File: src/rtl/fds_pkg.sv
// fds_pkg: shared definitions for the serial adder.
//   state_e : two-state FSM encoding (ST_IDLE / ST_RUN)
//   cnt_w() : digit-counter width for a given digit count, never less than 1 bit
package fds_pkg;

   typedef enum logic {
      ST_IDLE = 1'b0,
      ST_RUN  = 1'b1
   } state_e;

   function automatic int unsigned cnt_w(input int unsigned ndig);
      return (ndig > 1) ? $clog2(ndig) : 1;
   endfunction

endpackage

File: src/rtl/adder_slice.sv
// adder_slice: purely combinational DIGIT-bit ripple chain of full-adder cells.
//   x, y   in  DIGIT  addends
//   cin    in  1      carry into bit 0
//   s      out DIGIT  sum
//   cout   out 1      carry out of the top bit
//   c_msb  out 1      carry into the top bit (used for signed overflow)
module adder_slice #(
   parameter int unsigned DIGIT = 4
) (
   input  logic [DIGIT-1:0] x,
   input  logic [DIGIT-1:0] y,
   input  logic             cin,
   output logic [DIGIT-1:0] s,
   output logic             cout,
   output logic             c_msb
);

   logic carry;

   // Carry is a block-local running value so the ripple has no vector feedback.
   always_comb begin
      carry = cin;
      c_msb = cin;
      s     = '0;
      for (int i = 0; i < int'(DIGIT); i++) begin
         c_msb = carry;
         s[i]  = x[i] ^ y[i] ^ carry;
         carry = (x[i] & y[i]) | (carry & (x[i] ^ y[i]));
      end
      cout = carry;
   end

endmodule

File: src/rtl/serial_adder_n.sv
// serial_adder_n: multi-cycle WIDTH-bit adder/subtractor, DIGIT bits per clock, LSB digit first.
//   clk, rst_n  clock (rising edge) and asynchronous active-low reset
//   start       request, sampled only while idle
//   sub         0: a+b+cin, 1: a-b
//   a, b, cin   operands, captured on the accepted start edge
//   busy        operation in progress
//   done        one-cycle pulse, result valid
//   s           result, held until the next accepted start
//   cout        final carry out of the MSB (sub: 1 = no borrow)
//   ovf         signed overflow
module serial_adder_n
   import fds_pkg::*;
#(
   parameter int unsigned WIDTH = 16,
   parameter int unsigned DIGIT = 4
) (
   input  logic             clk,
   input  logic             rst_n,
   input  logic             start,
   input  logic             sub,
   input  logic [WIDTH-1:0] a,
   input  logic [WIDTH-1:0] b,
   input  logic             cin,
   output logic             busy,
   output logic             done,
   output logic [WIDTH-1:0] s,
   output logic             cout,
   output logic             ovf
);

   localparam int unsigned NDIG  = WIDTH / DIGIT;
   localparam int unsigned CNT_W = cnt_w(NDIG);
   localparam logic [CNT_W-1:0] LAST_CNT = CNT_W'(NDIG - 1);

   state_e           state_q, state_d;
   logic [WIDTH-1:0] a_q, b_q, s_q;
   logic [CNT_W-1:0] cnt_q;
   logic             carry_q, cout_q, ovf_q, done_q;

   logic [DIGIT-1:0] sl_s;
   logic             sl_cout, sl_cmsb;
   logic             accept, last;

   assign accept = (state_q == ST_IDLE) && start;
   assign last   = (state_q == ST_RUN) && (cnt_q == LAST_CNT);

   // Operands shift right each cycle, so the slice always sees the low digit.
   adder_slice #(
      .DIGIT (DIGIT)
   ) u_slice (
      .x     (a_q[DIGIT-1:0]),
      .y     (b_q[DIGIT-1:0]),
      .cin   (carry_q),
      .s     (sl_s),
      .cout  (sl_cout),
      .c_msb (sl_cmsb)
   );

   always_comb begin
      state_d = state_q;
      unique case (state_q)
         ST_IDLE: if (start) state_d = ST_RUN;
         ST_RUN:  if (cnt_q == LAST_CNT) state_d = ST_IDLE;
         default: state_d = ST_IDLE;
      endcase
   end

   always_ff @(posedge clk or negedge rst_n) begin
      if (!rst_n) state_q <= ST_IDLE;
      else        state_q <= state_d;
   end

   always_ff @(posedge clk or negedge rst_n) begin
      if (!rst_n) begin
         a_q     <= '0;
         b_q     <= '0;
         s_q     <= '0;
         cnt_q   <= '0;
         carry_q <= 1'b0;
         cout_q  <= 1'b0;
         ovf_q   <= 1'b0;
         done_q  <= 1'b0;
      end else begin
         done_q <= 1'b0;
         if (accept) begin
            // Subtract as a + ~b + 1.
            a_q     <= a;
            b_q     <= sub ? ~b : b;
            carry_q <= sub ? 1'b1 : cin;
            cnt_q   <= '0;
            s_q     <= '0;
         end else if (state_q == ST_RUN) begin
            a_q     <= a_q >> DIGIT;
            b_q     <= b_q >> DIGIT;
            carry_q <= sl_cout;
            // s was cleared at start and each digit lands once, so OR-in is a digit write.
            s_q     <= s_q | (WIDTH'(sl_s) << (cnt_q * DIGIT));
            if (last) begin
               cnt_q  <= '0;
               cout_q <= sl_cout;
               ovf_q  <= sl_cout ^ sl_cmsb;
               done_q <= 1'b1;
            end else begin
               cnt_q <= cnt_q + 1'b1;
            end
         end
      end
   end

   assign busy = (state_q == ST_RUN);
   assign done = done_q;
   assign s    = s_q;
   assign cout = cout_q;
   assign ovf  = ovf_q;

endmodule
File: config.mk
export PLATFORM = ihp-sg13g2
export DESIGN_NAME = serial_adder_n
export DESIGN_NICKNAME = d
export VERILOG_FILES = /design/src/rtl/fds_pkg.sv /design/src/rtl/adder_slice.sv /design/src/rtl/serial_adder_n.sv
export SDC_FILE = /design/constraint.sdc
export NUM_CORES = 1
export LEC_CHECK = 0
export BUFFER_PORTS_ARGS = -buffer_cell sg13g2_buf_2
export CAP_MARGIN = 20
export CORE_MARGIN = 24
export CORE_UTILIZATION = 54
export CTS_CLUSTER_SIZE = 5
export DETAILED_ROUTE_END_ITERATION = 10
export GPL_ROUTABILITY_DRIVEN = 0
export PLACE_DENSITY = 0.83
export REMOVE_ABC_BUFFERS = 1
export SYNTH_ARGS = -nofsm -noshare
export SYNTH_HDL_FRONTEND = slang
export SYNTH_HIERARCHICAL = 1
export SYNTH_SLANG_ARGS = --single-unit
File: constraint.sdc
create_clock -name clk -period 1.4 [get_ports clk]
set_clock_uncertainty 0.1 [all_clocks]
set_input_delay 0.28 -clock clk [delete_from_list [all_inputs] [get_ports clk]]
set_output_delay 0.28 -clock clk [all_outputs]
set_load 0.02 [all_outputs]
File: ihp-sg13g2_excerpts/config.mk
# Excerpt of ihp-sg13g2/config.mk
# The design's config.mk overrides what is set with ?=.
export DONT_USE_CELLS += \
sg13g2_lgcp_1 \
sg13g2_sighold \
sg13g2_slgcp_1 \
sg13g2_dfrbp_2
export IO_PLACER_V ?= Metal2
export IO_PLACER_H ?= Metal3
export CORE_MARGIN ?= 17.5
export PLACE_DENSITY ?= 0.65
export MIN_ROUTING_LAYER    ?= Metal2
export MAX_ROUTING_LAYER    ?= Metal5
File: ihp-sg13g2_excerpts/tech.lef
# Excerpt of ihp-sg13g2/lef/sg13g2_tech.lef
LAYER Metal1
  TYPE ROUTING ;
  DIRECTION HORIZONTAL ;
  PITCH 0.42 ;
  WIDTH 0.16 ;
END Metal1
LAYER Metal2
  TYPE ROUTING ;
  DIRECTION VERTICAL ;
  PITCH 0.48 ;
  WIDTH 0.20 ;
END Metal2
LAYER Metal3
  TYPE ROUTING ;
  DIRECTION HORIZONTAL ;
  PITCH 0.42 ;
  WIDTH 0.20 ;
END Metal3
LAYER Metal4
  TYPE ROUTING ;
  DIRECTION VERTICAL ;
  PITCH 0.48 ;
  WIDTH 0.20 ;
END Metal4
LAYER Metal5
  TYPE ROUTING ;
  DIRECTION HORIZONTAL ;
  PITCH 0.42 ;
  WIDTH 0.20 ;
END Metal5
# Excerpt of ihp-sg13g2/lef/sg13g2_stdcell.lef
SITE CoreSite
  CLASS CORE ;
  SIZE 0.48 BY 3.78 ;
END CoreSite
File: ihp-sg13g2_excerpts/setRC.tcl
# Excerpt of ihp-sg13g2/setRC.tcl
# Resistance in kohm and capacitance in pF, per um of wire. Final timing uses extracted values instead.
set_layer_rc -layer Metal2 -resistance 2.53519E-03 -capacitance 1.69121E-04
set_layer_rc -layer Metal3 -resistance 1.54329E-03 -capacitance 1.82832E-04
set_layer_rc -layer Metal4 -resistance 6.31424E-04 -capacitance 1.66454E-04
set_layer_rc -layer Metal5 -resistance 6.84051E-04 -capacitance 8.57431E-05
set_wire_rc -signal -resistance 2.07259E-03 -capacitance 1.73072E-04
set_wire_rc -clock -resistance 2.48603E-03 -capacitance 1.44812E-04
File: ihp-sg13g2_excerpts/cells.lib
/* Excerpt of the cell library that the flow read, with its values unchanged. It holds, for a
   selection of cell families, the type with the most instances after synthesis of the first run. It
   also covers part of the worst setup path after layout of the first run. Some of that path's arcs
   have their delay table, with only the index points near the path's slews and loads. Where several
   tables fit an arc's edges, the slowest sets its delay; tables that set no delay on this path are
   left out. Other cells, attributes and tables are omitted. */
/* ihp-sg13g2/lib/sg13g2_stdcell_typ_1p20V_25C.lib */
library (sg13g2_stdcell_typ_1p20V_25C) {
  delay_model : table_lookup;
  capacitive_load_unit (1,pf);
  leakage_power_unit : "1pW";
  time_unit : "1ns";
  voltage_unit : "1V";
  nom_temperature : 25;
  nom_voltage : 1.2;
  operating_conditions (sg13g2_stdcell_typ_1p20V_25C) {
    process : 1;
    temperature : 25;
    voltage : 1.2;
  }
  lu_table_template (TIMING_DELAY_7x7ds1) {
    variable_1 : input_net_transition;
    variable_2 : total_output_net_capacitance;
  }
  cell (sg13g2_a21oi_1) {
    area : 9.072;
    cell_leakage_power : 114.477;
    pin (Y) {
      direction : "output";
      function : "!((A1*A2)+B1)";
    }
    pin (A1) {
      direction : "input";
      capacitance : 0.00301392;
      rise_capacitance : 0.00298592;
      fall_capacitance : 0.00304192;
    }
    pin (A2) {
      direction : "input";
      capacitance : 0.00304949;
      rise_capacitance : 0.00309582;
      fall_capacitance : 0.00300316;
    }
    pin (B1) {
      direction : "input";
      capacitance : 0.00287829;
      rise_capacitance : 0.0029488;
      fall_capacitance : 0.00280779;
    }
  }
  cell (sg13g2_a21oi_2) {
    area : 14.5152;
    pin (Y) {
      direction : "output";
      function : "!((A1*A2)+B1)";
      timing () {
        related_pin : "A1";
        timing_sense : negative_unate;
        timing_type : combinational;
        cell_fall (TIMING_DELAY_7x7ds1) {
          index_1 ("0.0186, 0.0966");
          index_2 ("0.001, 0.0468");
          values ( \
            "0.0360945, 0.133629", \
            "0.0637239, 0.17566" \
          );
        }
      }
    }
    pin (A1) {
      direction : "input";
      capacitance : 0.00581304;
      rise_capacitance : 0.00575811;
      fall_capacitance : 0.00586796;
    }
    pin (A2) {
      direction : "input";
      capacitance : 0.00608028;
      rise_capacitance : 0.00617136;
      fall_capacitance : 0.0059892;
    }
    pin (B1) {
      direction : "input";
      capacitance : 0.00564011;
      rise_capacitance : 0.00578165;
      fall_capacitance : 0.00549856;
    }
  }
  cell (sg13g2_buf_2) {
    area : 9.072;
    pin (X) {
      direction : "output";
      function : "A";
      timing () {
        related_pin : "A";
        timing_sense : positive_unate;
        timing_type : combinational;
        cell_rise (TIMING_DELAY_7x7ds1) {
          index_1 ("0.0966, 0.174");
          index_2 ("0.001, 0.0468");
          values ( \
            "0.0935084, 0.164723", \
            "0.117733, 0.190429" \
          );
        }
      }
    }
    pin (A) {
      direction : "input";
      capacitance : 0.00261926;
      rise_capacitance : 0.002663;
      fall_capacitance : 0.00257552;
    }
  }
  cell (sg13g2_dfrbpq_1) {
    area : 48.9888;
    cell_leakage_power : 510.516;
    pin (Q) {
      direction : "output";
      function : "IQ";
      timing () {
        related_pin : "CLK";
        timing_sense : non_unate;
        timing_type : rising_edge;
        cell_fall (TIMING_DELAY_7x7ds1) {
          index_1 ("0.0186, 0.0966, 0.174");
          index_2 ("0.0234, 0.039");
          values ( \
            "0.209118, 0.243731", \
            "0.246853, 0.281603", \
            "0.272107, 0.306819" \
          );
        }
      }
    }
    pin (CLK) {
      direction : "input";
      capacitance : 0.00276968;
      rise_capacitance : 0.00296935;
      fall_capacitance : 0.00253673;
    }
    pin (D) {
      direction : "input";
      capacitance : 0.00141962;
      rise_capacitance : 0.00140953;
      fall_capacitance : 0.00142972;
    }
    pin (RESET_B) {
      direction : "input";
      capacitance : 0.00508666;
      rise_capacitance : 0.00509659;
      fall_capacitance : 0.00507838;
    }
    ff (IQ,IQN) {
      clear : "RESET_B'";
      clocked_on : "CLK";
      next_state : "D";
    }
  }
  cell (sg13g2_nand2_1) {
    area : 7.2576;
    cell_leakage_power : 81.2456;
    pin (Y) {
      direction : "output";
      function : "!(A*B)";
    }
    pin (A) {
      direction : "input";
      capacitance : 0.00288593;
      rise_capacitance : 0.00292764;
      fall_capacitance : 0.00284422;
    }
    pin (B) {
      direction : "input";
      capacitance : 0.00297812;
      rise_capacitance : 0.00309603;
      fall_capacitance : 0.0028602;
    }
  }
  cell (sg13g2_nor3_1) {
    area : 9.072;
    pin (Y) {
      direction : "output";
      function : "!(A+B+C)";
      timing () {
        related_pin : "A";
        timing_sense : negative_unate;
        timing_type : combinational;
        cell_fall (TIMING_DELAY_7x7ds1) {
          index_1 ("0.0186, 0.0966, 0.174");
          index_2 ("0.001, 0.0234, 0.039");
          values ( \
            "0.0278029, 0.0786997, 0.112268", \
            "0.0590057, 0.125673, 0.161481", \
            "0.0774816, 0.161785, 0.203353" \
          );
        }
      }
    }
    pin (A) {
      direction : "input";
      capacitance : 0.00301098;
      rise_capacitance : 0.00297013;
      fall_capacitance : 0.00305182;
    }
    pin (B) {
      direction : "input";
      capacitance : 0.00302226;
      rise_capacitance : 0.00301265;
      fall_capacitance : 0.00303188;
    }
    pin (C) {
      direction : "input";
      capacitance : 0.00289876;
      rise_capacitance : 0.00297618;
      fall_capacitance : 0.00282134;
    }
  }
  cell (sg13g2_nor4_1) {
    area : 10.8864;
    pin (Y) {
      direction : "output";
      function : "!(A+B+C+D)";
      timing () {
        related_pin : "B";
        timing_sense : negative_unate;
        timing_type : combinational;
        cell_rise (TIMING_DELAY_7x7ds1) {
          index_1 ("0.0186, 0.0966");
          index_2 ("0.001, 0.0234, 0.039");
          values ( \
            "0.110973, 0.377816, 0.561058", \
            "0.136035, 0.404107, 0.587948" \
          );
        }
      }
    }
    pin (A) {
      direction : "input";
      capacitance : 0.00298675;
      rise_capacitance : 0.0029524;
      fall_capacitance : 0.00302109;
    }
    pin (B) {
      direction : "input";
      capacitance : 0.003003;
      rise_capacitance : 0.00299387;
      fall_capacitance : 0.00301212;
    }
    pin (C) {
      direction : "input";
      capacitance : 0.00297233;
      rise_capacitance : 0.00298617;
      fall_capacitance : 0.00295848;
    }
    pin (D) {
      direction : "input";
      capacitance : 0.00283259;
      rise_capacitance : 0.00292446;
      fall_capacitance : 0.00274073;
    }
  }
  cell (sg13g2_o21ai_1) {
    area : 9.072;
    cell_leakage_power : 126.64;
    pin (Y) {
      direction : "output";
      function : "!((A1+A2)*B1)";
      timing () {
        related_pin : "A1";
        timing_sense : negative_unate;
        timing_type : combinational;
        cell_rise (TIMING_DELAY_7x7ds1) {
          index_1 ("0.0186, 0.0966");
          index_2 ("0.001, 0.0234");
          values ( \
            "0.0668415, 0.223627", \
            "0.0953483, 0.256032" \
          );
        }
      }
    }
    pin (A1) {
      direction : "input";
      capacitance : 0.00337155;
      rise_capacitance : 0.00346418;
      fall_capacitance : 0.00327892;
    }
    pin (A2) {
      direction : "input";
      capacitance : 0.0033406;
      rise_capacitance : 0.00352754;
      fall_capacitance : 0.00315366;
    }
    pin (B1) {
      direction : "input";
      capacitance : 0.00320963;
      rise_capacitance : 0.00329962;
      fall_capacitance : 0.00311964;
    }
  }
  cell (sg13g2_xnor2_1) {
    area : 14.5152;
    cell_leakage_power : 194.767;
    pin (Y) {
      direction : "output";
      function : "!(A^B)";
      timing () {
        related_pin : "A";
        timing_sense : positive_unate;
        timing_type : combinational;
        when : "B";
        cell_fall (TIMING_DELAY_7x7ds1) {
          index_1 ("0.0186, 0.0966");
          index_2 ("0.001, 0.0234, 0.039");
          values ( \
            "0.071193, 0.16795, 0.232227", \
            "0.106734, 0.203694, 0.26812" \
          );
        }
      }
    }
    pin (A) {
      direction : "input";
      capacitance : 0.00562179;
      rise_capacitance : 0.00565498;
      fall_capacitance : 0.0055886;
    }
    pin (B) {
      direction : "input";
      capacitance : 0.00508831;
      rise_capacitance : 0.00510961;
      fall_capacitance : 0.00506701;
    }
  }
}
======== Word-level counts from Yosys, hierarchy flattened ========
Cells that the tools add are included.
cells by class
  shifts and indexed selects .............. 1
  add/subtract/negate cells ............... 1
  bitwise operators ....................... 25
  reduce and logical (&&, ||, !) cells .... 4
  equality and inequality tests ........... 1
  muxes and demuxes ....................... 19
operators with widths
  cell                                                            number
  16-bit two-way mux                                              7
  16-bit inverter                                                 1
  16-bit bitwise OR                                               1
  4-bit by 4-bit << shifter with 16-bit output                    1
  1-bit bitwise XOR                                               9
  1-bit AND                                                       8
  1-bit two-way mux                                               8
  2-bit two-way mux                                               3
  1-bit bitwise OR                                                4
  3-bit AND reduction                                             1
  2-bit by 1-bit adder with 2-bit output (second input constant)  1
  2-bit equality test (second input constant)                     1
  1-bit logical AND                                               2
  1-bit inverter                                                  2
  1-bit case mux with 2 select lines                              1
  2-bit nonzero test                                              1
word-level totals
  bits of input ports ..................... 37
  logic and storage cells ................. 60
  flip-flop bits (word level) ............. 55
  output and inout bits ................... 20

======== Longest topological paths before layout ========
Gate-level depths: netlist of the first run.
  depth in word-level cells ............... 12
  mapped depth ............................ 6
  mapped depth without buffers ............ 6

======== Modules after synthesis ========
Netlist of the first run, hierarchy kept.
modules (own cells, without submodules)
  module          times used  cells each  area an instance (um^2)  sequential area each (um^2)
  serial_adder_n  1           251         4,595.6                  2,694.4
  adder_slice     1           27          290.3                    0.0

======== Least setup slack after synthesis of the first run ========
OpenSTA, ideal clock, no wires.
  kind .................................... register to register
  start point ............................. reg b_q[0]
  end point ............................... reg ovf_q (netlist: ovf)
  library setup time ...................... 0.130 ns
  clock period less this slack ............ 1.158 ns
  buffers on the path ..................... 0
  setup slack ............................. 0.242 ns
  arrival time ............................ 0.928 ns
  stages on the path, launching flop included .. 7
  required time ........................... 1.170 ns
  path through ............................ dfrbpq_1 o21ai_1 a21oi_1 nor4_1 nor3_1 xnor2_1 o21ai_1
on the way
  word-level cells in the longest chain between the ends .. 10
  elaborated cells on any way between the ends .. 11
  classes of those cells .................. 11 x bitwise
RTL lines
  item                    RTL line               source
  from (decl)             serial_adder_n.sv:36   logic [WIDTH-1:0] a_q, b_q, s_q;
  from (signal assigned)  serial_adder_n.sv:88   b_q <= sub ? ~b : b;
  from (signal assigned)  serial_adder_n.sv:94   b_q <= b_q >> DIGIT;
  1-bit bitwise XOR       adder_slice.sv:28      carry = (x[i] & y[i]) | (carry & (x[i] ^ y[i]));
  1-bit AND               adder_slice.sv:28
  1-bit bitwise OR *      adder_slice.sv:28
  1-bit AND *             adder_slice.sv:28
  1-bit bitwise OR *      adder_slice.sv:28
  1-bit AND *             adder_slice.sv:28
  1-bit bitwise OR *      adder_slice.sv:28
  1-bit AND *             adder_slice.sv:28
  1-bit bitwise OR *      adder_slice.sv:28
  named net sl_cout       serial_adder_n.sv:41   logic sl_cout, sl_cmsb;
  1-bit bitwise XOR *     serial_adder_n.sv:101  ovf_q <= sl_cout ^ sl_cmsb;
  to (signal assigned)    serial_adder_n.sv:101
  to (decl)               serial_adder_n.sv:38   logic carry_q, cout_q, ovf_q, done_q;
The timed path passes the listed nets; every way through them passes the cells marked *.
A chain may end at the register's enable or synchronous reset.

======== Worst setup path after layout of the first run ========
  start point ............................. reg carry_q
  end point ............................... reg ovf_q (netlist: ovf)
on the way
  word-level cells in the longest chain between the ends .. 9
RTL lines
  item                    RTL line               source
  from (decl)             serial_adder_n.sv:38
  from (signal assigned)  serial_adder_n.sv:89   carry_q <= sub ? 1'b1 : cin;
  from (signal assigned)  serial_adder_n.sv:95   carry_q <= sl_cout;
  1-bit AND               adder_slice.sv:28
  1-bit bitwise OR        adder_slice.sv:28
  1-bit AND               adder_slice.sv:28
  1-bit bitwise OR        adder_slice.sv:28
  1-bit AND               adder_slice.sv:28
  1-bit bitwise OR        adder_slice.sv:28
  1-bit AND               adder_slice.sv:28
  1-bit bitwise OR        adder_slice.sv:28
  named net sl_cout       serial_adder_n.sv:41
  1-bit bitwise XOR       serial_adder_n.sv:101
The timed path passes the listed nets, and every way through them passes these cells.

======== Cells and area after synthesis of the first run, for the excerpt's cell types ========
cells by type
  cell                           number  total area (um^2)
  o21ai_1                        60      544.3
  dfrbpq_1                       55      2,694.4
  nand2_1                        32      232.2
  a21oi_1                        31      281.2
  xnor2_1                        23      333.8
  buf_2                          7       63.5
  nor4_1                         2       21.8
  nor3_1                         2       18.1
  types not in the excerpt (19)  66      696.4
  total                          278     4,885.8

======== Worst setup path after layout of the first run, arc by arc ========
Loads are pin plus wire capacitance. Wire resistance can move a delay away from a plain table lookup.
start of the path
  kind .................................... register to register
  clock arrival at the launching flip-flop .. 0.2371 ns
arc by arc
  cell      pins      edge in and out  input wire delay (ns)  input slew (ns)  fanout  load (pF)  arc delay (ns)
  dfrbpq_1  CLK -> Q  rise -> fall     0.0000                 0.0502           5       0.0238     0.2252
  o21ai_1   A1 -> Y   fall -> rise     0.0003                 0.0789           3       0.0129     0.1737
  buf_2     A -> X    rise -> rise     0.0002                 0.1604           2       0.0113     0.1298
  a21oi_2   A1 -> Y   rise -> fall     0.0001                 0.0395           3       0.0165     0.0777
  nor4_1    B -> Y    fall -> rise     0.0002                 0.0734           1       0.0046     0.1712
  nor3_1    A -> Y    rise -> fall     0.0000                 0.1381           3       0.0150     0.1164
  xnor2_1   A -> Y    fall -> fall     0.0002                 0.0801           1       0.0054     0.1181
  o21ai_1   A2 -> Y   fall -> rise     0.0000                 0.0702           1       0.0030     0.0921
at the end point
  arrival time ............................ 1.3424 ns
  required time ........................... 1.4083 ns
  setup slack ............................. 0.0660 ns

==> results_dict.tcl, run 1 <==
set metrics [dict create \
    groute.usage.overall_pct 6.316 \
    port-buffer-count 56 \
    drv_fanout 0 \
    drt_pre_antenna_iters 4 \
    seq_area_frac_synth_pct 55.15 \
    max_freq_mhz 749.6 \
    finalHoldWorstSlack_ns 0.1117 \
    number_of_global_route_vias_before_repair 2286 \
    htreeDepth 3 \
    multiInputGateArea_sq_um 1976 \
    post_synth_num_cell_types 27 \
    synthesis.instances 278 \
    max-slew-margin-rel_pct 91.14 \
    critical_path.cell_chain "o21ai_1, buf_2, a21oi_2, nor4_1, nor3_1, xnor2_1, o21ai_1" \
    detailed_place_hpwl_microns 7210 \
    antenna_violating_nets_post_route 0 \
    synth_simple_gate_area_share_pct 11.77 \
    synth_top_area_cell "dfrbpq_1" \
    wl_metal4_microns 209 \
    run_status "finished clean" \
    timing.critical_path.slowest_stage_cell "dfrbpq_1" \
    crit_required_ns 1.41 \
    yosys_register_bits 55 \
    ratio_of_routed_vias_to_standard_cells 6.041 \
    boundaryPins 57 \
    cp_common_cell "o21ai_1" \
    timing.final.hold_violations 0 \
    grt_antenna_before_repair 0 \
    synthesis.area_sq_um 4886 \
    cts_sinks 55 \
    tap-cell-count 0 \
    final_slew_violations 0 \
    final_total_negative_setup_slack_ns 0 \
    clock_tree.root_cell "buf_4" \
    cp-start-kind "flip-flop" \
    largest_buffer_count_on_any_clock_path 2 \
    post_synth_mux_area_share_pct 1.857 \
    dr_total_vias 2217 \
    criticalPathCategory "reg2reg" \
    synth_area_per_cell_sq_um 17.58 \
    detail_route.drc_violations 0 \
    final_layout_size_suffix_gt1_share_pct 21.53 \
    drt_iter0_drc 165 \
    timing.final.ws_setup_ns 0.06596 \
    final_nets 405 \
    cts_tree "done" \
    seqCellArea_sq_um 2694 \
    core.rowCount 24 \
    post_synth_xor_area_fraction_pct 7.427 \
    worstMarginPinSlew_ns 0.2222 \
    metal2Wirelength_microns 4773 \
    initial_core_util_pct 56.67 \
    final.min_clock_period_ns 1.334 \
    synth_compound_area_share_pct 19.16 \
    wire_length_of_the_first_global_routing_pass_microns 14430 \
    cts_hold_buffers 0 \
    floorplan.die_area_sq_um 20480 \
    synthToLayoutAreaGrowth_pct 15.82 \
    wl_per_cell_microns 24.98 \
    metal3WireLength_microns 4184 \
    grt_start_max_net_pins 9 \
    core_region_area_sq_um 8622 \
    max_cap_violations 0 \
    insertion_delay_ns 0.24 \
    synth_top_area_share_pct 55.15 \
    pwr_density_cell_nw_per_um2 915.7 \
    min-delay-path-class "in2reg" \
    setup.worst_path.end_class "flip-flop" \
    cts_made_buffers 9 \
    placed_cells_incl_taps 353 \
    remaining_global_route_overflow 0 \
    worst_setup_hold_path_clk_slew_ns 0.05 \
    n_antenna_cell 0 \
    dieHeight_microns 143.1 \
    dp_worst_setup_slack_ns 0.09453 \
    worstPathArrival_ns 1.34 \
    worst_path_largest_cell_delay_ns 0.23 \
    synth_area_leaders "dfrbpq_1 (55%), o21ai_1 (11%), xnor2_1 (6.8%)" \
    synth_comb_area_leader "compound AO/OA/AOI/OAI gates" \
    floorplan.die.width_microns 143.1 \
    critical_path_peak_fanout 5 \
    fillerInstances 442 \
    postSynth.topFlopCell "dfrbpq_1" \
    top_signal_layer_used "Metal4" \
    final-instance-count-excl-fill 367 \
    vdd_drop_max_uv 8599 \
    final_min_period_over_clock_period_pct 95.29 \
    ys_warn_count 4 \
    finalSetupViolCount 0 \
    power_leakage_nw 215.3 \
    routed_wl_microns 9167 \
]
## logic make-up (layout without fill, tap and decap cells)
family,count (synthesis),after routing
XOR/XNOR,25,25
buffers and inverters,22,111
AND/OR/NAND/NOR,70,70
multiplexers,5,5
flip-flops,55,55
AO/OA/AOI/OAI,101,101
## final cells by class
cell class | instances | share of cell area (%)
Sequential cell | 55 | 47.61
Multi-Input combinational cell | 201 | 34.92
Timing Repair Buffer | 96 | 14.46
Clock buffer | 9 | 2.308
Inverter | 5 | 0.6092
Clock inverter | 1 | 0.09618
## through the flow
step	utilization (%)	cell area [sq um]	total power, W
2_1_floorplan	-	4694	0.004053
3_3_place_gp	63.57	5481	0.004566
3_5_place_dp	63.57	5481	0.004647
4_1_cts	65.15	5617	0.005194
5_1_grt	65.64	5659	0.005459
6_report	65.64	5659	0.005182
## where the power goes
part / switching [W] / internal (W)
Combinational: 0.000829 / 0.000583
Sequential: 0.000274 / 0.00294
Clock: 0.000318 / 0.000239
Total: 0.00142 / 0.00376
## cells in the mapped netlist (2+ instances only)
cell / n
buf_8: 3
nand2_1: 32
a21oi_1: 31
nor4_1: 2
buf_1: 6
inv_1: 3
nor2b_1: 6
mux2_1: 5
dfrbpq_1: 55
nor2_1: 9
nand2b_1: 2
and2_1: 12
o21ai_1: 60
xor2_1: 2
nor3_1: 2
buf_2: 7
a22oi_1: 9
xnor2_1: 23
## layer usage
metal / up-vias / global-route usage (%)
Metal1: 1177 / -
Metal2: 996 / 15.62
Metal3: 44 / 10.26
Metal4: 0 / 0
Metal5: - / 0
## sequential cells by signal (all words and copies together), names as in the netlist
name,flops
a_q,16
b_q,16
s,16
cnt_q,2
busy,1
carry_q,1
cout,1
done,1
ovf,1
## worst max-delay path: cells and delay by family (launching register included)
kind                      cells  cell delay (ns)
AOI/OAI and AO/OA             3             0.34
xor gates and xnor gates      1             0.12
buffers and inverters         1             0.13
DFF                           1             0.23
and+or+nand+nor               2             0.29
## repair_timing
action	4_1_cts	5_1_grt
setup buffers	0	4
setup endpoints to repair	0	5
resized for setup	0	2
hold endpoints to repair	0	0
## path summary, 6_finish.rpt
check,startpoint,end,slack (ns),cells after the start
worst max-delay path,carry_q,ovf,0.07,7
worst min-delay path,a[13],a_q[13],0.11,3
worst max register to register,carry_q,ovf,0.07,7
worst min register to register,a_q[8],a_q[4],0.19,2
max in group asynchronous,rst_n,s[6],0.60,3
min in group asynchronous,rst_n,a_q[6],0.17,1
## layout by cell type (no fill, tap or decap), drive strengths merged, types with 5 or more instances in the layout
cell    synthesis  routed
and2           12      12
nand2          32      32
nor2b           6       6
buf            17     105
inv             5       6
nor2           10      10
a21oi          31      31
dfrbpq         55      55
xnor2          23      23
a22oi           9       9
o21ai          60      60
mux2            5       5
(Power assumes the default switching activity.)
==> inputs of run 2 (changes only) <==
--- a/config.mk
+++ b/config.mk
@@ -6,8 +6,7 @@
 export NUM_CORES = 1
 export LEC_CHECK = 0
 export BUFFER_PORTS_ARGS = -buffer_cell sg13g2_buf_2
-export CAP_MARGIN = 20
-export CORE_MARGIN = 24
+export CAP_MARGIN = 10
 export CORE_UTILIZATION = 54
 export CTS_CLUSTER_SIZE = 5
 export DETAILED_ROUTE_END_ITERATION = 10
==> run 2 against run 1 <==
  * Sequential share of layout area is 0.24 points lower
  * Global-route usage rose by 0.64 points
  * Wire length down 6.7%
  * Critical path depth rose by 1
  * Die area is 17% lower
  * Maximum frequency rose by 3.7%
  * Design area grew 0.58%
  * Final cell count grew 0.54%
  * Core utilization is 0.71 points higher
  * Power shrank 0.16%
  * Critical endpoint is now s[14]
  * Largest cell class unchanged
==> results_dict.tcl, run 2 (same netlist as run 1, synthesis figures left out) <==
set metrics [dict create \
    run_status "finished clean" \
    finalSetupViolCount 0 \
    core.rowCount 24 \
    grt_antenna_before_repair 0 \
    worstMarginPinSlew_ns 0.2360 \
    pwr_density_cell_nw_per_um2 908.9 \
    dieHeight_microns 130.1 \
    floorplan.die_area_sq_um 16930 \
    ff2ff_path_depth 8 \
    crit_required_ns 1.40 \
    port-buffer-count 56 \
    worst_r2r_endpoint "s[14]" \
    largest_buffer_count_on_any_clock_path 2 \
    final_slew_violations 0 \
    drt_iter0_drc 118 \
    wl_per_cell_microns 23.19 \
    clkPwrFrac_pct 10.6 \
    initial_core_util_pct 56.96 \
    detail_route.drc_violations 0 \
    cts_made_buffers 9 \
    hold-path-endpoint "a_q[15]" \
    final_total_negative_setup_slack_ns 0 \
    fillerInstances 426 \
    worst_setup_hold_path_clk_slew_ns 0.05 \
    intPower_w 0.003780 \
    insertion_delay_ns 0.23 \
    wire_length_of_the_first_global_routing_pass_microns 13570 \
    timing.hold.worst_path_depth 3 \
    vdd_drop_max_uv 8235 \
    mostFrequentLayoutCells "buf_2 (63), o21ai_1 (60), dfrbpq_1 (54)" \
    max_freq_mhz 777.2 \
    cp-start-kind "flip-flop" \
    antenna_violating_nets_post_route 0 \
    drt_pre_antenna_iters 4 \
    drv_fanout 0 \
    final.min_clock_period_ns 1.287 \
    max_cap_violations 0 \
    detailed_place_hpwl_microns 6884 \
    cts_sinks 55 \
    worstPathArrival_ns 1.28 \
    timing.final.hold_violations 0 \
    switching_share_of_power_pct 26.93 \
    groute.usage.overall_pct 6.954 \
    final_min_period_over_clock_period_pct 91.90 \
    ratio_of_routed_vias_to_standard_cells 6.046 \
    core_region_area_sq_um 8578 \
    clock_tree.root_cell "buf_4" \
    routed_wl_microns 8557 \
    p_sw_w 0.001393 \
    grt_start_max_net_pins 9 \
    tap-cell-count 0 \
    remaining_global_route_overflow 0 \
    critical_path_peak_fanout 5 \
    cts_tree "done" \
    fin_util_pct 66.35 \
    setup.worst_path.end_class "flip-flop" \
    worst-r2r-setup-slack_ns 0.11 \
    combinationalPowerShare_pct 27.4 \
    hp-start "a[15]" \
    power_leakage_nw 216.5 \
    final_nets 407 \
    htreeDepth 3 \
    worstReg2RegStart "b_q[0]" \
    boundaryPins 57 \
    synthToLayoutAreaGrowth_pct 16.49 \
    final_layout_size_suffix_gt1_share_pct 21.95 \
    power.share.sequential_pct 62.0 \
    min-delay-path-class "in2reg" \
    layout_commonest_cell "buf_2" \
    n_antenna_cell 0 \
    dr_total_vias 2231 \
    number_of_global_route_vias_before_repair 2206 \
    max-slew-margin-rel_pct 90.59 \
    criticalPathCategory "reg2reg" \
    floorplan.die.width_microns 130.1 \
]
-- run 2: metal layers --
layer	part of all wire [%]	up-vias	track usage [%]	wire length (microns)
Metal3	45	47	11.02	3870
Metal4	3.1	0	0	268
Metal5	0	-	0	0
Metal2	52	1000	17.62	4418
Metal1	-	1184	-	-
-- run 2: worst max-delay path: stages (launching register included) --
cell      delay [ns]
dfrbpq_1        0.22
o21ai_1         0.10
buf_2           0.11
buf_1           0.07
a21oi_1         0.07
a21oi_1         0.09
xnor2_1         0.18
nand2_1         0.11
o21ai_1         0.10
-- run 2: what timing repair did --
item	in CTS	in global routing
setup endpoints to repair	0	5
resized for setup	0	3
setup buffers	0	3
hold buffers	0	0
-- run 2: cell type report --
cell class | instances | area (sq um) | share of cell area, %
clock buffer | 9 | 130.6 | 2.295
clock inverter | 1 | 5.443 | 0.09563
inverter | 5 | 34.47 | 0.6057
multi-input combinational | 201 | 1976 | 34.71
sequential | 55 | 2696 | 47.37
timing repair buffer | 98 | 849.1 | 14.92
-- run 2: worst max path at each step --
stage | start | endpoint
after global placement | b_q[0] | s[7]
after CTS | b_q[0] | s[7]
after floorplan | busy | cout
after detailed placement | b_q[0] | ovf
final | b_q[0] | s[14]
after global routing | b_q[0] | s[14]
-- run 2: through the flow --
stage | cells | area, sq um | hold slack (ns) | setup slack [ns] | power (W)
after floorplan | 261 | 4694 | 0.1626 | -0.1253 | 0.004053
after detailed placement | 356 | 5519 | 0.1726 | 0.1272 | 0.004649
final | 369 | 5692 | 0.1155 | 0.1133 | 0.005173
after global routing | 369 | 5692 | 0.09799 | -0.01451 | 0.005446
after global placement | 356 | 5519 | 0.1666 | 0.1902 | 0.004581
after CTS | 366 | 5655 | 0.1053 | 0.1062 | 0.005190
-- run 2: power by group through the flow --
stage          Clock [W]  Combinational, W  Sequential [W]
6_report        0.000549           0.00142         0.00321
5_1_grt         0.000622           0.00156         0.00326
4_1_cts         0.000565           0.00141         0.00321
3_5_place_dp           0           0.00141         0.00324
3_3_place_gp           0           0.00137         0.00322
2_1_floorplan          0          0.000671         0.00338
==> inputs of run 3 (changes only) <==
--- a/config.mk
+++ b/config.mk
@@ -7,12 +7,15 @@
 export LEC_CHECK = 0
 export BUFFER_PORTS_ARGS = -buffer_cell sg13g2_buf_2
 export CAP_MARGIN = 10
-export CORE_UTILIZATION = 54
+export CELL_PAD_IN_SITES_DETAIL_PLACEMENT = 2
+export CELL_PAD_IN_SITES_GLOBAL_PLACEMENT = 2
+export CORE_UTILIZATION = 37
 export CTS_CLUSTER_SIZE = 5
 export DETAILED_ROUTE_END_ITERATION = 10
 export GPL_ROUTABILITY_DRIVEN = 0
-export PLACE_DENSITY = 0.83
+export PLACE_DENSITY = 0.85
 export REMOVE_ABC_BUFFERS = 1
+export SKIP_CTS_REPAIR_TIMING = 1
 export SYNTH_ARGS = -nofsm -noshare
 export SYNTH_HDL_FRONTEND = slang
 export SYNTH_HIERARCHICAL = 1
==> run 3 against run 2 <==
  * Critical path type unchanged
  * Highest routed layer unchanged
  * Clock-buffer cell count stayed put
  * Sequential power about the same
  * Clock power increased by 4.0%
  * Design area grew 0.19%
  * Global-route usage down 0.42 points
  * Sequential share of layout area is 0.12 points lower
  * Register-to-register slack lost 0.07 ns
==> results_dict.tcl, run 3 (same netlist as run 1, synthesis figures left out) <==
set metrics [dict create \
    layout.cell_area.non_filler_sq_um 5703 \
    floorplan.die.width_microns 149.9 \
    groute.usage.overall_pct 6.535 \
    cts_sinks 55 \
    number_of_global_route_vias_before_repair 2458 \
    floorplan.die_area_sq_um 22470 \
    min-delay-path-class "in2reg" \
    n_antenna_cell 0 \
    vdd_drop_max_uv 7332 \
    run_status "finished clean" \
    detail_route.drc_violations 0 \
    final_min_period_over_clock_period_pct 97.23 \
    wire_length_of_the_first_global_routing_pass_microns 16520 \
    intPower_w 0.003779 \
    placed_area_sq_um 5527 \
    setup.worst_path.end_class "flip-flop" \
    max_cap_violations 0 \
    fin_util_pct 44.02 \
    cts_made_buffers 9 \
    core.rowCount 30 \
    layout_commonest_cell "buf_2" \
    switching_share_of_power_pct 28.10 \
    worstMarginPinSlew_ns 0.2376 \
    boundaryPins 57 \
    drt_pre_antenna_iters 4 \
    combinationalPowerShare_pct 27.9 \
    final_slew_violations 0 \
    wl_metal4_microns 160 \
    placed_cells_incl_taps 355 \
    worstPathArrival_ns 1.37 \
    cp-start-kind "flip-flop" \
    timing.final.hold_violations 0 \
    power.share.sequential_pct 61.2 \
    largest_buffer_count_on_any_clock_path 2 \
    cts_tree "done" \
    metal3WireLength_microns 4399 \
    ratio_of_routed_vias_to_standard_cells 5.992 \
    initial_core_util_pct 37.72 \
    clkPwrFrac_pct 10.9 \
    p_sw_w 0.001477 \
    final.min_clock_period_ns 1.361 \
    max-slew-margin-rel_pct 90.52 \
    insertion_delay_ns 0.23 \
    worst_setup_hold_path_clk_slew_ns 0.05 \
    grt_antenna_before_repair 0 \
    max_freq_mhz 734.6 \
    synthToLayoutAreaGrowth_pct 16.71 \
    criticalPathCategory "reg2reg" \
    wl_per_cell_microns 28.38 \
    dr_total_vias 2199 \
    crit_required_ns 1.40 \
    drt_iter0_drc 99 \
    dieHeight_microns 149.9 \
    metal2Wirelength_microns 5853 \
    core_region_area_sq_um 12950 \
    htreeDepth 3 \
    finalSetupViolCount 0 \
    power_w 0.005257 \
    clock_tree.root_cell "buf_4" \
    final-instance-count-excl-fill 367 \
    pwr_density_cell_nw_per_um2 921.8 \
    grt_start_max_net_pins 9 \
    remaining_global_route_overflow 0 \
    drv_fanout 0 \
    final_layout_size_suffix_gt1_share_pct 22.89 \
    port-buffer-count 56 \
    final_nets 405 \
    final_total_negative_setup_slack_ns 0 \
    antenna_violating_nets_post_route 0 \
    mostFrequentLayoutCells "buf_2 (66), o21ai_1 (60), dfrbpq_1 (55)" \
    routed_wl_microns 10410 \
    power_leakage_nw 470.1 \
    tap-cell-count 0 \
    critical_path_peak_fanout 5 \
    detailed_place_hpwl_microns 8227 \
]
## run 3: final cells by class
cell class | instances | area (sq um)
multi-input combinational | 201 | 1989
fill | 872 | 7252
timing repair buffer | 96 | 849.1
sequential | 55 | 2694
inverter | 5 | 34.47
clock inverter | 1 | 5.443
clock buffer | 9 | 130.6
## run 3: power by group through the flow
| stage | Clock [W] | Sequential [W] | Combinational (W) |
|---|---|---|---|
| floorplan | 0 | 0.00338 | 0.000671 |
| global placement | 0 | 0.00323 | 0.00139 |
| detailed placement | 0 | 0.00326 | 0.00146 |
| CTS | 0.000588 | 0.00323 | 0.00147 |
| global route | 0.000646 | 0.00328 | 0.00164 |
| finish | 0.000571 | 0.00322 | 0.00147 |
## run 3: per-stage QoR
stage / worst slack, ns / hold slack [ns]
after floorplan: -0.1253 / 0.1626
after global placement: 0.1706 / 0.1674
after detailed placement: 0.07819 / 0.1788
after CTS: 0.06656 / 0.1079
after global routing: -0.01278 / 0.08976
final: 0.03873 / 0.1133
## run 3: routing by layer
| layer | global-route usage [%] | part of all wire [%] | vias up |
|---|---|---|---|
| Metal5 | 0 | 0 | - |
| Metal4 | 0 | 1.5 | 0 |
| Metal3 | 9.616 | 42 | 22 |
| Metal2 | 17.40 | 56 | 999 |
| Metal1 | - | - | 1178 |
## run 3: worst max-delay path, cell delays in order (launching register included)
cell      delay, ns
dfrbpq_1       0.23
o21ai_1        0.18
buf_2          0.14
a21oi_2        0.08
nor3_2         0.14
xnor2_1        0.12
nand2_1        0.12
o21ai_1        0.11
## run 3: final timing paths
check	start	end	slack, ns	cells past startpoint
min	a[12]	a_q[12]	0.11	3
min reg2reg	a_q[15]	a_q[11]	0.19	2
min in group asynchronous	rst_n	done	0.18	1
max reg2reg	b_q[0]	s[11]	0.04	7
max in group asynchronous	rst_n	a_q[3]	0.63	3
max	b_q[0]	s[11]	0.04	7
